$ cat config.mk
export PLATFORM = ihp-sg13g2
export DESIGN_NAME = pipe_stage_reg_flat
export DESIGN_NICKNAME = d
export VERILOG_FILES = /design/src/rtl/pipe_stage_reg_pkg.sv /design/src/rtl/pipe_stage_reg_if.sv /design/src/rtl/pipe_stage_reg_slot.sv /design/src/rtl/pipe_stage_reg.sv /design/src/flat_wrapper.sv
export SDC_FILE = /design/constraint.sdc
export NUM_CORES = 1
export LEC_CHECK = 0
export ABC_CLOCK_PERIOD_IN_PS = 1700
export BUFFER_PORTS_ARGS = -buffer_cell sg13g2_buf_4
export CORE_MARGIN = 22
export CORE_UTILIZATION = 55
export DETAILED_ROUTE_END_ITERATION = 10
export GPL_TIMING_DRIVEN = 1
export PLACE_DENSITY = 0.83
export SETUP_SLACK_MARGIN = 0.02
export SYNTH_ARGS = -nofsm -noshare
export SYNTH_HDL_FRONTEND = slang
export SYNTH_SLANG_ARGS = --single-unit
export TNS_END_PERCENT = 50
$ cat constraint.sdc
create_clock -name clk -period 1.7 [get_ports clk]
set_clock_uncertainty 0.05 [all_clocks]
set_input_delay 0.255 -clock clk [delete_from_list [all_inputs] [get_ports clk]]
set_output_delay 0.255 -clock clk [all_outputs]
set_load 0.1 [all_outputs]
$ cat src/rtl/pipe_stage_reg_pkg.sv
// Shared constants for the inter-stage pipeline register.
// State encoding plus per-boundary field widths used to pack bundles.
package pipe_stage_reg_pkg;

    localparam logic [1:0] ST_EMPTY = 2'd0;
    localparam logic [1:0] ST_ONE   = 2'd1;
    localparam logic [1:0] ST_FULL  = 2'd2;

    typedef enum logic [1:0] {
        EMPTY = 2'd0,
        ONE   = 2'd1,
        FULL  = 2'd2
    } state_t;

    localparam int IF_ID_DATA_W  = 64;
    localparam int IF_ID_CTRL_W  = 1;
    localparam int ID_EX_DATA_W  = 128;
    localparam int ID_EX_CTRL_W  = 12;
    localparam int EX_MEM_DATA_W = 96;
    localparam int EX_MEM_CTRL_W = 6;
    localparam int MEM_WB_DATA_W = 69;
    localparam int MEM_WB_CTRL_W = 3;

endpackage

$ cat src/rtl/pipe_stage_reg_if.sv
// Valid/ready bundle between two pipeline stages.
// The stage register is the slave; whoever feeds and drains it is the master.
interface pipe_stage_reg_if #(
    parameter int DATA_W = 32,
    parameter int CTRL_W = 4
);
    logic              in_valid;
    logic              in_ready;
    logic [DATA_W-1:0] in_data;
    logic [CTRL_W-1:0] in_ctrl;
    logic              out_valid;
    logic              out_ready;
    logic [DATA_W-1:0] out_data;
    logic [CTRL_W-1:0] out_ctrl;
    logic [1:0]        occupancy;

    modport master (
        output in_valid, in_data, in_ctrl, out_ready,
        input  in_ready, out_valid, out_data, out_ctrl, occupancy
    );

    modport slave (
        input  in_valid, in_data, in_ctrl, out_ready,
        output in_ready, out_valid, out_data, out_ctrl, occupancy
    );
endinterface

$ cat src/rtl/pipe_stage_reg_slot.sv
// One held word (data + ctrl) with load and ctrl-only clear.
// Updates on the falling clock edge, async active-low reset.
module pipe_stage_reg_slot #(
    parameter int DATA_W = 32,
    parameter int CTRL_W = 4
) (
    input  logic              clk,
    input  logic              reset,
    input  logic              i_load,
    input  logic              i_clr,
    input  logic [DATA_W-1:0] i_data,
    input  logic [CTRL_W-1:0] i_ctrl,
    output logic [DATA_W-1:0] o_data,
    output logic [CTRL_W-1:0] o_ctrl
);

    logic [DATA_W+CTRL_W-1:0] r_word;

    always_ff @(negedge clk or negedge reset) begin
        if (!reset) begin
            r_word <= '0;
        end else if (i_load) begin
            r_word <= {i_data, i_ctrl};
        end else if (i_clr) begin
            r_word[CTRL_W-1:0] <= '0;
        end
    end

    assign o_data = r_word[DATA_W+CTRL_W-1:CTRL_W];
    assign o_ctrl = r_word[CTRL_W-1:0];

endmodule

$ cat src/rtl/pipe_stage_reg.sv
// Generic stage-boundary register with stall, flush and optional skid slot.
// Main slot always drives the outputs; the skid slot queues behind it.
module pipe_stage_reg
    import pipe_stage_reg_pkg::*;
#(
    parameter int DATA_W = 32,
    parameter int CTRL_W = 4,
    parameter int SKID   = 1
) (
    input  logic             clk,
    input  logic             reset,
    input  logic             flush,
    pipe_stage_reg_if.slave  bus
);

    state_t            r_state;
    state_t            w_next;
    logic              w_in_ready;
    logic              w_accept;
    logic              w_drain;
    logic              w_main_ld;
    logic              w_main_clr;
    logic              w_skid_ld;
    logic              w_from_skid;
    logic [DATA_W-1:0] w_main_data;
    logic [CTRL_W-1:0] w_main_ctrl;
    logic [DATA_W-1:0] w_skid_data;
    logic [CTRL_W-1:0] w_skid_ctrl;

    assign w_accept = bus.in_valid & w_in_ready;
    assign w_drain  = bus.out_valid & bus.out_ready;

    always_comb begin
        w_next      = r_state;
        w_main_ld   = 1'b0;
        w_main_clr  = 1'b0;
        w_skid_ld   = 1'b0;
        w_from_skid = 1'b0;
        if (flush) begin
            w_next     = EMPTY;
            w_main_clr = 1'b1;
        end else begin
            case (r_state)
                EMPTY: begin
                    if (w_accept) begin
                        w_next    = ONE;
                        w_main_ld = 1'b1;
                    end
                end
                ONE: begin
                    // Without a skid slot an accept always overwrites main
                    if (w_accept && (w_drain || SKID == 0)) begin
                        w_main_ld = 1'b1;
                    end else if (w_accept) begin
                        w_next    = FULL;
                        w_skid_ld = 1'b1;
                    end else if (w_drain) begin
                        w_next     = EMPTY;
                        w_main_clr = 1'b1;
                    end
                end
                FULL: begin
                    if (w_drain) begin
                        w_next      = ONE;
                        w_main_ld   = 1'b1;
                        w_from_skid = 1'b1;
                    end
                end
                default: w_next = EMPTY;
            endcase
        end
    end

    always_ff @(negedge clk or negedge reset) begin
        if (!reset) begin
            r_state <= EMPTY;
        end else begin
            r_state <= w_next;
        end
    end

    generate
        if (SKID != 0) begin : g_reg_rdy
            logic r_in_ready;
            always_ff @(negedge clk or negedge reset) begin
                if (!reset) begin
                    r_in_ready <= 1'b0;
                end else begin
                    r_in_ready <= (w_next != FULL);
                end
            end
            assign w_in_ready = r_in_ready;
        end else begin : g_comb_rdy
            assign w_in_ready = reset & (~bus.out_valid | bus.out_ready);
        end
    endgenerate

    generate
        if (SKID != 0) begin : g_skid
            pipe_stage_reg_slot #(
                .DATA_W (DATA_W),
                .CTRL_W (CTRL_W)
            ) u_skid (
                .clk    (clk),
                .reset  (reset),
                .i_load (w_skid_ld),
                .i_clr  (flush),
                .i_data (bus.in_data),
                .i_ctrl (bus.in_ctrl),
                .o_data (w_skid_data),
                .o_ctrl (w_skid_ctrl)
            );
        end else begin : g_no_skid
            assign w_skid_data = '0;
            assign w_skid_ctrl = '0;
        end
    endgenerate

    assign w_main_data = w_from_skid ? w_skid_data : bus.in_data;
    assign w_main_ctrl = w_from_skid ? w_skid_ctrl : bus.in_ctrl;

    pipe_stage_reg_slot #(
        .DATA_W (DATA_W),
        .CTRL_W (CTRL_W)
    ) u_main (
        .clk    (clk),
        .reset  (reset),
        .i_load (w_main_ld),
        .i_clr  (w_main_clr),
        .i_data (w_main_data),
        .i_ctrl (w_main_ctrl),
        .o_data (bus.out_data),
        .o_ctrl (bus.out_ctrl)
    );

    assign bus.in_ready  = w_in_ready;
    assign bus.out_valid = (r_state != EMPTY);
    assign bus.occupancy = {r_state == FULL, r_state == ONE};

endmodule

$ cat src/flat_wrapper.sv
// flat-port wrapper written by rule: the top's interface ports become plain ports
module pipe_stage_reg_flat import pipe_stage_reg_pkg::*;
#(
    parameter int DATA_W = 32,
    parameter int CTRL_W = 4,
    parameter int SKID   = 1
)
  (clk, reset, flush, bus_in_valid, bus_in_data, bus_in_ctrl, bus_out_ready, bus_in_ready, bus_out_valid, bus_out_data, bus_out_ctrl, bus_occupancy);
  pipe_stage_reg_if #(.DATA_W(DATA_W), .CTRL_W(CTRL_W)) bus_i ();
  input  logic clk;
  input  logic reset;
  input  logic flush;
  input wire logic [$bits(bus_i.in_valid)-1:0] bus_in_valid;
  input wire logic [$bits(bus_i.in_data)-1:0] bus_in_data;
  input wire logic [$bits(bus_i.in_ctrl)-1:0] bus_in_ctrl;
  input wire logic [$bits(bus_i.out_ready)-1:0] bus_out_ready;
  output wire logic [$bits(bus_i.in_ready)-1:0] bus_in_ready;
  output wire logic [$bits(bus_i.out_valid)-1:0] bus_out_valid;
  output wire logic [$bits(bus_i.out_data)-1:0] bus_out_data;
  output wire logic [$bits(bus_i.out_ctrl)-1:0] bus_out_ctrl;
  output wire logic [$bits(bus_i.occupancy)-1:0] bus_occupancy;
  assign bus_i.in_valid = bus_in_valid;
  assign bus_i.in_data = bus_in_data;
  assign bus_i.in_ctrl = bus_in_ctrl;
  assign bus_i.out_ready = bus_out_ready;
  assign bus_in_ready = bus_i.in_ready;
  assign bus_out_valid = bus_i.out_valid;
  assign bus_out_data = bus_i.out_data;
  assign bus_out_ctrl = bus_i.out_ctrl;
  assign bus_occupancy = bus_i.occupancy;
  pipe_stage_reg #(.DATA_W(DATA_W), .CTRL_W(CTRL_W), .SKID(SKID)) u_core (.clk(clk), .reset(reset), .flush(flush), .bus(bus_i));
endmodule
==> impl_metrics.env, run 1 <==
export IMPL_status="aborted with a tool error"
export IMPL_stop_stage="global routing"
export IMPL_tool_error="[ERROR DPL-0038] Utilization greater than 100%, impossible to legalize"
export IMPL_dp_hpwl_um=8790
export IMPL_synth_most_common_cell="mux2_1"
export IMPL_portBuffers=80
export IMPL_worst_endpoint_kind="top-level output"
export IMPL_yosys_warnings=1
export IMPL_cts_htree_levels=4
export IMPL_root_buffer="buf_4"
export IMPL_syn_area_per_cell_um2=26.0
export IMPL_row_count=27
export IMPL_cts_buffers=17
export IMPL_dp_worst_setup_slack_ns=-0.422
export IMPL_netlist_instances=237
export IMPL_grt_max_degree=17
export IMPL_synthTopCellsByArea="dfrbpq_1 (60%), mux2_1 (30%), buf_8 (2.7%), a21o_1 (1.0%), o21ai_1 (0.88%)"
export IMPL_dieWidth_um=150
export IMPL_worst_endpoint="bus_out_valid"
export IMPL_synth_area_mm2=0.00617
export IMPL_yosys_top_cells_count="mux2_1 (101), dfrbpq_1 (75), inv_1 (9)"
export IMPL_synth_ff_latch_count=75
export IMPL_cts_sinks=75
export IMPL_synth_top_area_cell="dfrbpq_1"
export IMPL_yosysSeqAreaShare_pct=59.6
export IMPL_synth_nets=278
export IMPL_start_util_pct=57.2
export IMPL_clk_path_buf_depth=2
export IMPL_finalWeightedCongestion=0.520
export IMPL_synth_top_area_share_pct=59.6
export IMPL_ys_types=18
export IMPL_pin_count=81
export IMPL_die_y_um=150
export IMPL_dpl_cell_count=352
export IMPL_ys_flop_type="dfrbpq_1"
[metrics by stage]
step	utilization (%)	instance area (µm²)	TNS [ns]
2_1_floorplan	-	6230	-22.08
3_3_place_gp	72.8	7850	-27.22
3_5_place_dp	72.8	7850	-29.05
4_1_cts	96.4	10400	-6.49
[timing repair]
action | CTS
gates resized for setup | 134
endpoints found under the setup margin | 112
hold buffers | 0
setup buffers | 43
pin swaps | 5
[cells by family after synthesis]
family          synth area share (%)
compound gates                  2.09
buf+inv                         4.53
flops                           59.6
mux                             29.7
simple gates                    4.09
==> run 2: changes to the inputs <==
- CORE_UTILIZATION: 55 -> 40
- PLACE_DENSITY: 0.83 -> not set
- PLACE_DENSITY_LB_ADDON: not set -> 0.15
- SETUP_SLACK_MARGIN: 0.02 -> not set
==> impl_metrics.env, run 2 <==
export IMPL_status="finished with violations"
export IMPL_violations="max-fanout violations, negative setup slack"
export IMPL_cts_htree_levels=4
export IMPL_grt_pass1_vias=2980
export IMPL_wirelength_um=13700
export IMPL_core_area_mm2=0.0150
export IMPL_num_antenna_cells=0
export IMPL_dieArea_mm2=0.0283
export IMPL_areaGrowthSynthToFinish_pct=74.3
export IMPL_row_count=32
export IMPL_maxSlewHeadroom_pct=92.5
export IMPL_start_kind="register"
export IMPL_largest_registers="u_core.g_skid.u_skid.r_word x36, u_core.u_main.r_word x36, u_core.r_state x2"
export IMPL_crit_type="reg -> out"
export IMPL_yosys_top_cells_count="mux2_1 (101), dfrbpq_1 (75), inv_1 (9)"
export IMPL_drtAntennaViolNets=0
export IMPL_ys_flop_type="dfrbpq_1"
export IMPL_drv_fanout=1
export IMPL_drt_metal2_wl_um=7640
export IMPL_netlist_instances=237
export IMPL_clkLatencyLatePin_ns=0.33
export IMPL_synth_ff_latch_count=75
export IMPL_dieWidth_um=168
export IMPL_finalSetupViolations=113
export IMPL_worstPathRequired_ns=1.39
export IMPL_antenna_found_initial=0
export IMPL_final_cells=506
export IMPL_dr_wl_metal4_um=69
export IMPL_grt_max_degree=17
export IMPL_synth_area_mm2=0.00617
export IMPL_path_max_fanout=3
export IMPL_yosysSeqAreaShare_pct=59.6
export IMPL_wl_per_cell_um=27.0
export IMPL_pin_count=81
export IMPL_yosys_warnings=1
export IMPL_hold_viol=0
export IMPL_synth_nets=278
export IMPL_worstPathCellList="buf_8, or2_2, buf_16"
export IMPL_worst_pin_slew_ns=0.189
export IMPL_drv_cap=0
export IMPL_cts_tree="done"
export IMPL_layout_commonest_cell="mux2_1"
export IMPL_ys_types=18
export IMPL_critPathArrivalTime_ns=1.71
export IMPL_nFillCells=610
export IMPL_tns_ns=-10.07
export IMPL_start_util_pct=41.2
export IMPL_path_clk_slew_ns=0.03
export IMPL_syn_area_per_cell_um2=26.0
export IMPL_cts_buffers=17
export IMPL_slowest_stage="dfrbpq_2"
export IMPL_dp_hpwl_um=8620
export IMPL_root_buffer="buf_4"
export IMPL_synth_top_area_cell="dfrbpq_1"
export IMPL_end_kind="output pin"
export IMPL_die_y_um=168
export IMPL_grt_overflow_total=0
export IMPL_finalWeightedCongestion=0.525
export IMPL_p_leak_nw=404
export IMPL_grt_setup_unrepaired="true"
export IMPL_dpl_cell_count=352
export IMPL_ctsHoldBuffers=0
export IMPL_clk_path_buf_depth=2
export IMPL_portBuffers=80
export IMPL_drt_first_iter_violations=75
export IMPL_synth_top_area_share_pct=59.6
export IMPL_mostFrequentLayoutCells="mux2_1 (101), inv_1 (86), buf_1 (61)"
export IMPL_drive_above_1_share_pct=38.1
export IMPL_vias=2640
export IMPL_worstHoldPathType="reg -> reg"
export IMPL_slew_viol_final=0
export IMPL_fin_ws_ns=-0.317
export IMPL_grt_pass1_wl_um=20900
export IMPL_nNetsFinal=544
export IMPL_critPathMaxStageDelay_ns=0.20
export IMPL_metal3_length_um=5960
export IMPL_power_density_mw_per_mm2=614
export IMPL_synthTopCellsByArea="dfrbpq_1 (60%), mux2_1 (30%), buf_8 (2.7%), a21o_1 (1.0%), o21ai_1 (0.88%)"
export IMPL_grt_usage_pct=6.71
export IMPL_synth_most_common_cell="mux2_1"
export IMPL_vias_per_cell=5.22
export IMPL_cts_sinks=75
export IMPL_route_detailed_drc=0
export IMPL_drtPass1Iterations=4
export IMPL_tap_cells=0
export IMPL_ir_worst_vdd_mv=8.58
==> run 2: where the power goes <==
part | internal (mW) | total, mW | switching (mW)
Sequential | 2.95 | 3.16 | 0.211
Combinational | 1.01 | 1.86 | 0.850
Clock | 0.856 | 1.58 | 0.725
Total | 4.82 | 6.61 | 1.79
==> run 2: path summary, 6_finish.rpt <==
path                                                             from                                     endpoint  slack (ns)  depth (start not counted)
setup / recovery                          u_core.r_state[1]$_DFF_NN0_                                bus_out_valid       -0.32                          3
hold / removal             u_core.g_skid.u_skid.r_word[0]$_DFFE_NN0P_   u_core.g_skid.u_skid.r_word[0]$_DFFE_NN0P_        0.25                          2
setup reg to reg                          u_core.r_state[1]$_DFF_NN0_                u_core.bus.in_ready$_DFF_NN0_        0.22                         17
hold reg to reg            u_core.g_skid.u_skid.r_word[0]$_DFFE_NN0P_   u_core.g_skid.u_skid.r_word[0]$_DFFE_NN0P_        0.25                          2
max in group asynchronous                                       reset  u_core.g_skid.u_skid.r_word[25]$_DFFE_NN0P_        0.43                          3
min in group asynchronous                                       reset          u_core.u_main.r_word[9]$_DFFE_NN0P_        0.95                          1
==> run 2: logic make-up (layout without fill, tap and decap cells) <==
| family | after synthesis | count (layout) | synth area share (%) |
|---|---|---|---|
| AOI/OAI and AO/OA | 12 | 12 | 2.09 |
| muxes | 101 | 101 | 29.7 |
| DFF | 75 | 75 | 59.6 |
| and+or+nand+nor | 27 | 27 | 4.09 |
| buffers and inverters | 22 | 291 | 4.53 |
==> run 2: timing repair <==
action / CTS / global route
resized for setup: 121 / 27
pin swaps: 3 / 6
hold endpoints to repair: 0 / 0
setup buffers: 53 / 16
endpoints found under the setup margin: 109 / 114
==> run 2: metrics by stage <==
stage          power, mW  instance area, µm²  util (%)  worst slack (ns)  hold slack, ns
2_1_floorplan       4.13                6230         -            -0.356           0.227
3_3_place_gp        4.56                7950      53.1            -0.399           0.240
3_5_place_dp        4.57                7950      53.1            -0.395           0.248
4_1_cts             6.54               10400      69.5            -0.266           0.252
5_1_grt             6.88               10800      71.8            -0.370           0.272
6_report            6.60               10800      71.8            -0.317           0.254
==> run 2: critical path, delay by kind of cell, from the launching register on <==
kind,cells,cell delay [ns]
buffers and inverters,2,0.18
DFF,1,0.20
and+or+nand+nor,1,0.16
==> run 2: routing by layer <==
layer	global-route usage, %	up-vias	part of all wire, %
Metal4	0	0	0.50
Metal1	-	1436	-
Metal2	16.7	1186	56
Metal3	10.8	18	44
Metal5	0	-	0
==> run 2: final cells by class <==
type | instances | area, µm² | share of cell area (%)
clock inverter | 80 | 435 | 4.05
clock buffer | 17 | 392 | 3.64
inverter | 8 | 54.4 | 0.506
multi-input combinational | 140 | 2250 | 20.9
timing repair buffer | 186 | 3880 | 36.1
sequential | 75 | 3740 | 34.8
No activity file was read; power rests on OpenSTA's default activity.
==> run 3: changes to the inputs <==
- HOLD_SLACK_MARGIN: not set -> 0.08
- SYNTH_HIERARCHICAL: not set -> 1
==> impl_metrics.env, run 3 <==
export IMPL_status="finished with violations"
export IMPL_violations="max-fanout violations, negative setup slack"
export IMPL_portBuffers=80
export IMPL_synth_compound_area_share_pct=2.36
export IMPL_row_count=33
export IMPL_num_antenna_cells=0
export IMPL_critPathMaxStageDelay_ns=0.20
export IMPL_finalSetupViolations=72
export IMPL_fin_ws_ns=-0.225
export IMPL_pin_count=81
export IMPL_wl_per_cell_um=25.8
export IMPL_synth_xor_area_share_pct=0
export IMPL_ys_flop_type="dfrbpq_1"
export IMPL_cts_buffers=17
export IMPL_synth_comb_area_leader="multiplexers"
export IMPL_hold_viol=0
export IMPL_grt_overflow_total=0
export IMPL_maxSlewHeadroom_pct=92.5
export IMPL_die_y_um=172
export IMPL_worst_pin_slew_ns=0.187
export IMPL_crit_type="reg -> out"
export IMPL_synth_top_area_cell="dfrbpq_1"
export IMPL_tns_ns=-3.97
export IMPL_drive_above_1_share_pct=40.8
export IMPL_utilization_pct=63.9
export IMPL_drt_first_iter_violations=78
export IMPL_final_cells=475
export IMPL_ctsHoldBuffers=0
export IMPL_grt_max_degree=17
export IMPL_dr_wl_metal4_um=26
export IMPL_dieArea_mm2=0.0295
export IMPL_largest_registers="u_core/g_skid.u_skid/r_word x36, u_core/u_main/r_word x36, u_core/r_state x2"
export IMPL_muxShareOfSynthArea_pct=28.1
export IMPL_power_density_mw_per_mm2=630
export IMPL_grt_usage_pct=5.87
export IMPL_syn_area_per_cell_um2=28.0
export IMPL_cts_tree="done"
export IMPL_synth_nets=274
export IMPL_grt_setup_unrepaired="true"
export IMPL_synth_ff_latch_count=75
export IMPL_synth_most_common_cell="mux2_1"
export IMPL_yosys_warnings=6
export IMPL_synth_top_area_share_pct=56.3
export IMPL_core_area_mm2=0.0159
export IMPL_start_util_pct=41.1
export IMPL_drv_fanout=1
export IMPL_drv_cap=0
export IMPL_finalWeightedCongestion=0.521
export IMPL_vias=2411
export IMPL_ys_types=23
export IMPL_worstHoldPathType="reg -> reg"
export IMPL_cts_sinks=75
export IMPL_final_area_mm2=0.0101
export IMPL_dp_worst_setup_slack_ns=-0.405
export IMPL_dpl_cell_count=351
export IMPL_synth_area_mm2=0.00653
export IMPL_metal3_length_um=5640
export IMPL_netlist_instances=233
export IMPL_worstPathRequired_ns=1.39
export IMPL_yosysSeqAreaShare_pct=56.3
export IMPL_synthTopCellsByArea="dfrbpq_1 (56%), mux2_1 (25%), buf_16 (8.3%), mux2_2 (3.1%), a21o_1 (1.6%)"
export IMPL_layout_commonest_cell="mux2_1"
export IMPL_end_kind="output pin"
export IMPL_path_max_fanout=4
export IMPL_vias_per_cell=5.08
export IMPL_slew_viol_final=0
export IMPL_crit_family="flip-flops"
export IMPL_p_leak_nw=480
export IMPL_root_buffer="buf_4"
export IMPL_yosys_area_share_simple_pct=3.75
export IMPL_clk_path_buf_depth=2
export IMPL_worstPathCellList="nor2b_2, buf_8"
export IMPL_start_kind="register"
export IMPL_path_clk_slew_ns=0.03
export IMPL_tap_cells=0
export IMPL_areaGrowthSynthToFinish_pct=55.3
export IMPL_grt_pass1_wl_um=18900
export IMPL_yosys_top_cells_count="mux2_1 (90), dfrbpq_1 (75), buf_16 (12)"
export IMPL_antenna_found_initial=0
export IMPL_dpl_cell_area_mm2=0.00793
export IMPL_mostFrequentLayoutCells="mux2_1 (90), inv_1 (81), buf_1 (47)"
export IMPL_ir_worst_vdd_mv=5.71
export IMPL_cts_htree_levels=4
export IMPL_drtPass1Iterations=4
export IMPL_drt_metal2_wl_um=6590
export IMPL_drtAntennaViolNets=0
export IMPL_dp_hpwl_um=9030
export IMPL_route_detailed_drc=0
export IMPL_cp_buffers_inverters=1
export IMPL_grt_pass1_vias=2739
export IMPL_wirelength_um=12300
export IMPL_slowest_stage="dfrbpq_2"
export IMPL_critPathArrivalTime_ns=1.62
export IMPL_clkLatencyLatePin_ns=0.32
export IMPL_nNetsFinal=513
export IMPL_dieWidth_um=172
==> run 3: logic make-up after synthesis <==
| kind of cell | Yosys count |
|---|---|
| compound gates | 13 |
| flops | 75 |
| buf+inv | 20 |
| simple gates | 25 |
| mux | 100 |
==> run 3: metrics by stage <==
stage / hold slack [ns] / total power, mW
after floorplan: 0.241 / 4.08
after global placement: 0.249 / 4.46
after detailed placement: 0.252 / 4.47
after CTS: 0.259 / 6.37
after global routing: 0.274 / 6.66
final: 0.257 / 6.39
==> run 3: final cells by class <==
cell class / instances / area, µm²
Fill cell: 734 / 5730
Sequential cell: 75 / 3740
Timing Repair Buffer: 161 / 3270
Multi-Input combinational cell: 138 / 2260
Clock inverter: 80 / 435
Clock buffer: 17 / 392
Inverter: 4 / 38.1
==> run 3: final timing paths <==
kind	slack [ns]	to	cells after the start	from
min	0.26	u_core/g_skid.u_skid/r_word[3]$_DFFE_NN0P_	1	u_core/g_skid.u_skid/r_word[3]$_DFFE_NN0P_
min in group asynchronous	0.96	u_core/u_main/r_word[31]$_DFFE_NN0P_	1	reset
min reg2reg	0.26	u_core/g_skid.u_skid/r_word[3]$_DFFE_NN0P_	1	u_core/g_skid.u_skid/r_word[3]$_DFFE_NN0P_
max	-0.22	bus_occupancy[0]	2	u_core/r_state[0]$_DFF_NN0_
max reg2reg	0.41	u_core/g_skid.u_skid/r_word[2]$_DFFE_NN0P_	10	u_core/r_state[0]$_DFF_NN0_
max in group asynchronous	0.38	u_core/g_skid.u_skid/r_word[35]$_DFFE_NN0P_	3	reset
==> run 3: layer usage <==
layer | share of wire (%) | vias up | track usage (%)
Metal1 | - | 1376 | -
Metal3 | 46 | 8 | 10.1
Metal4 | 0.21 | 0 | 0
Metal2 | 54 | 1027 | 13.8
Metal5 | 0 | - | 0
==> run 3: worst register-to-register path, stage by stage, from the launching register on <==
cell and delay, ns:
dfrbpq_2 0.20, nor2b_2 0.13, buf_1 0.08, buf_1 0.07, buf_1 0.10, nand2_2 0.05
nor3_2 0.10, buf_8 0.13, buf_2 0.09, nor2_2 0.05, a21o_1 0.12
==> run 3: where the power goes <==
group / total (mW) / internal [mW] / switching (mW)
combinational: 1.72 / 0.934 / 0.785
sequential: 3.12 / 2.91 / 0.202
clock: 1.55 / 0.856 / 0.699
total: 6.39 / 4.70 / 1.68
==> run 3: what timing repair did <==
action / 4_1_cts / 5_1_grt
endpoints found under the setup margin: 75 / 77
hold endpoints to repair: 0 / 0
resized for setup: 112 / 6
setup buffers: 23 / 7
cloned: 0 / 0
==> run 4: changes to the inputs <==
- RECOVER_POWER: not set -> 25
==> impl_metrics.env, run 4 (synthesis results as in run 3) <==
export IMPL_clkLatencyLatePin_ns=0.32
export IMPL_mostFrequentLayoutCells="mux2_1 (90), inv_1 (81), buf_1 (53)"
export IMPL_core_area_mm2=0.0159
export IMPL_dieArea_mm2=0.0295
export IMPL_violations="max-fanout violations, negative setup slack"
export IMPL_critPathArrivalTime_ns=1.62
export IMPL_p_clk_share_pct=24.4
export IMPL_grt_overflow_total=0
export IMPL_largest_registers="u_core/g_skid.u_skid/r_word x36, u_core/u_main/r_word x36, u_core/r_state x2"
export IMPL_maxSlewHeadroom_pct=89.9
export IMPL_cts_sinks=75
export IMPL_num_antenna_cells=0
export IMPL_cp_buffers_inverters=1
export IMPL_p_sw_share_pct=26.4
export IMPL_status="finished with violations"
export IMPL_drv_fanout=1
export IMPL_grt_pass1_vias=2739
export IMPL_ctsHoldBuffers=0
export IMPL_finalWeightedCongestion=0.521
export IMPL_cts_htree_levels=4
export IMPL_nFillCells=744
export IMPL_p_leak_nw=481
export IMPL_crit_type="reg -> out"
export IMPL_worstPathCellList="nor2b_2, buf_8"
export IMPL_hold_depth=1
export IMPL_fin_ws_ns=-0.224
export IMPL_start_kind="register"
export IMPL_worstPathRequired_ns=1.39
export IMPL_nNetsFinal=513
export IMPL_wirelength_um=12200
export IMPL_ff2ff_path_depth=10
export IMPL_power_switching_mw=1.68
export IMPL_critPathMaxStageDelay_ns=0.20
export IMPL_grt_setup_unrepaired="true"
export IMPL_end_kind="output pin"
export IMPL_clk_path_buf_depth=2
export IMPL_drive_above_1_share_pct=39.6
export IMPL_grt_usage_pct=5.87
export IMPL_layout_commonest_cell="mux2_1"
export IMPL_final_cells=475
export IMPL_dp_hpwl_um=9030
export IMPL_cts_buffers=17
export IMPL_slew_viol_final=0
export IMPL_drtPass1Iterations=4
export IMPL_root_buffer="buf_4"
export IMPL_path_max_fanout=4
export IMPL_power_density_mw_per_mm2=634
export IMPL_cp_depth=2
export IMPL_tap_cells=0
export IMPL_dpl_cell_count=351
export IMPL_ir_worst_vdd_mv=5.71
export IMPL_reg2reg_slack_ns=0.41
export IMPL_intPower_mw=4.70
export IMPL_p_total_mw=6.38
export IMPL_slowest_stage="dfrbpq_2"
export IMPL_areaGrowthSynthToFinish_pct=54.2
export IMPL_cts_tree="done"
export IMPL_drt_first_iter_violations=87
export IMPL_worstHoldPathType="reg -> reg"
export IMPL_die_y_um=172
export IMPL_antenna_found_initial=0
export IMPL_pin_count=81
export IMPL_vias=2403
export IMPL_drtAntennaViolNets=0
export IMPL_portBuffers=80
export IMPL_vias_per_cell=5.06
export IMPL_wl_per_cell_um=25.8
export IMPL_dieWidth_um=172
export IMPL_start_util_pct=41.1
export IMPL_pwr_share_seq_pct=48.9
export IMPL_worst_pin_slew_ns=0.253
export IMPL_finalSetupViolations=73
export IMPL_hold_viol=0
export IMPL_path_clk_slew_ns=0.03
export IMPL_grt_pass1_wl_um=18900
export IMPL_whs_ns=0.258
export IMPL_drv_cap=0
export IMPL_route_detailed_drc=0
export IMPL_grt_max_degree=17
export IMPL_comb_power_share_pct=26.8
export IMPL_row_count=33
export IMPL_crit_family="flip-flops"
run 4: worst register-to-register path, delay by kind of cell (launching register included):
family / cells / stage delay [ns]
simple gates: 4 / 0.33
flops: 1 / 0.20
compound gates: 1 / 0.12
buf+inv: 5 / 0.47
run 4: stage by stage:
step | util, % | TNS, ns | setup slack, ns | instance area (µm²)
floorplan | - | -17.65 | -0.294 | 6550
global placement | 50.0 | -23.87 | -0.383 | 7930
detailed placement | 50.0 | -24.17 | -0.405 | 7930
CTS | 62.9 | -4.58 | -0.243 | 9980
global route | 63.4 | -6.93 | -0.283 | 10100
finish | 63.4 | -4.05 | -0.224 | 10100
run 4: what timing repair did:
item                       4_1_cts  5_1_grt
resized for setup              112        6
setup buffers                   23        7
setup endpoints to repair       75       77
run 4: path summary, 6_finish.rpt:
check	end	from
min reg2reg	u_core/g_skid.u_skid/r_word[3]$_DFFE_NN0P_	u_core/g_skid.u_skid/r_word[3]$_DFFE_NN0P_
min	u_core/g_skid.u_skid/r_word[3]$_DFFE_NN0P_	u_core/g_skid.u_skid/r_word[3]$_DFFE_NN0P_
max reg2reg	u_core/g_skid.u_skid/r_word[2]$_DFFE_NN0P_	u_core/r_state[0]$_DFF_NN0_
max	bus_occupancy[0]	u_core/r_state[0]$_DFF_NN0_
min in group asynchronous	u_core/u_main/r_word[31]$_DFFE_NN0P_	reset
max in group asynchronous	u_core/g_skid.u_skid/r_word[27]$_DFFE_NN0P_	reset
run 4: power by group through the flow:
stage / Clock, mW / Sequential [mW] / Combinational, mW
after floorplan: 0.195 / 3.54 / 0.343
after global placement: 0.195 / 3.02 / 1.25
after detailed placement: 0.195 / 3.02 / 1.25
after CTS: 1.57 / 3.11 / 1.68
after global routing: 1.73 / 3.14 / 1.78
final: 1.55 / 3.12 / 1.71
run 4: layer usage:
| layer | routed length [µm] | global-route usage [%] | vias up |
|---|---|---|---|
| Metal3 | 5650 | 10.1 | 6 |
| Metal1 | - | - | 1375 |
| Metal4 | 23 | 0 | 0 |
| Metal5 | 0 | 0 | - |
| Metal2 | 6560 | 13.8 | 1022 |
run 4: layout make-up:
cell class | instances | area [µm²] | share of cell area, %
clock inverter | 80 | 435 | 4.33
sequential | 75 | 3740 | 37.2
clock buffer | 17 | 392 | 3.89
timing repair buffer | 161 | 3190 | 31.7
multi-input combinational | 138 | 2260 | 22.5
inverter | 4 | 38.1 | 0.379
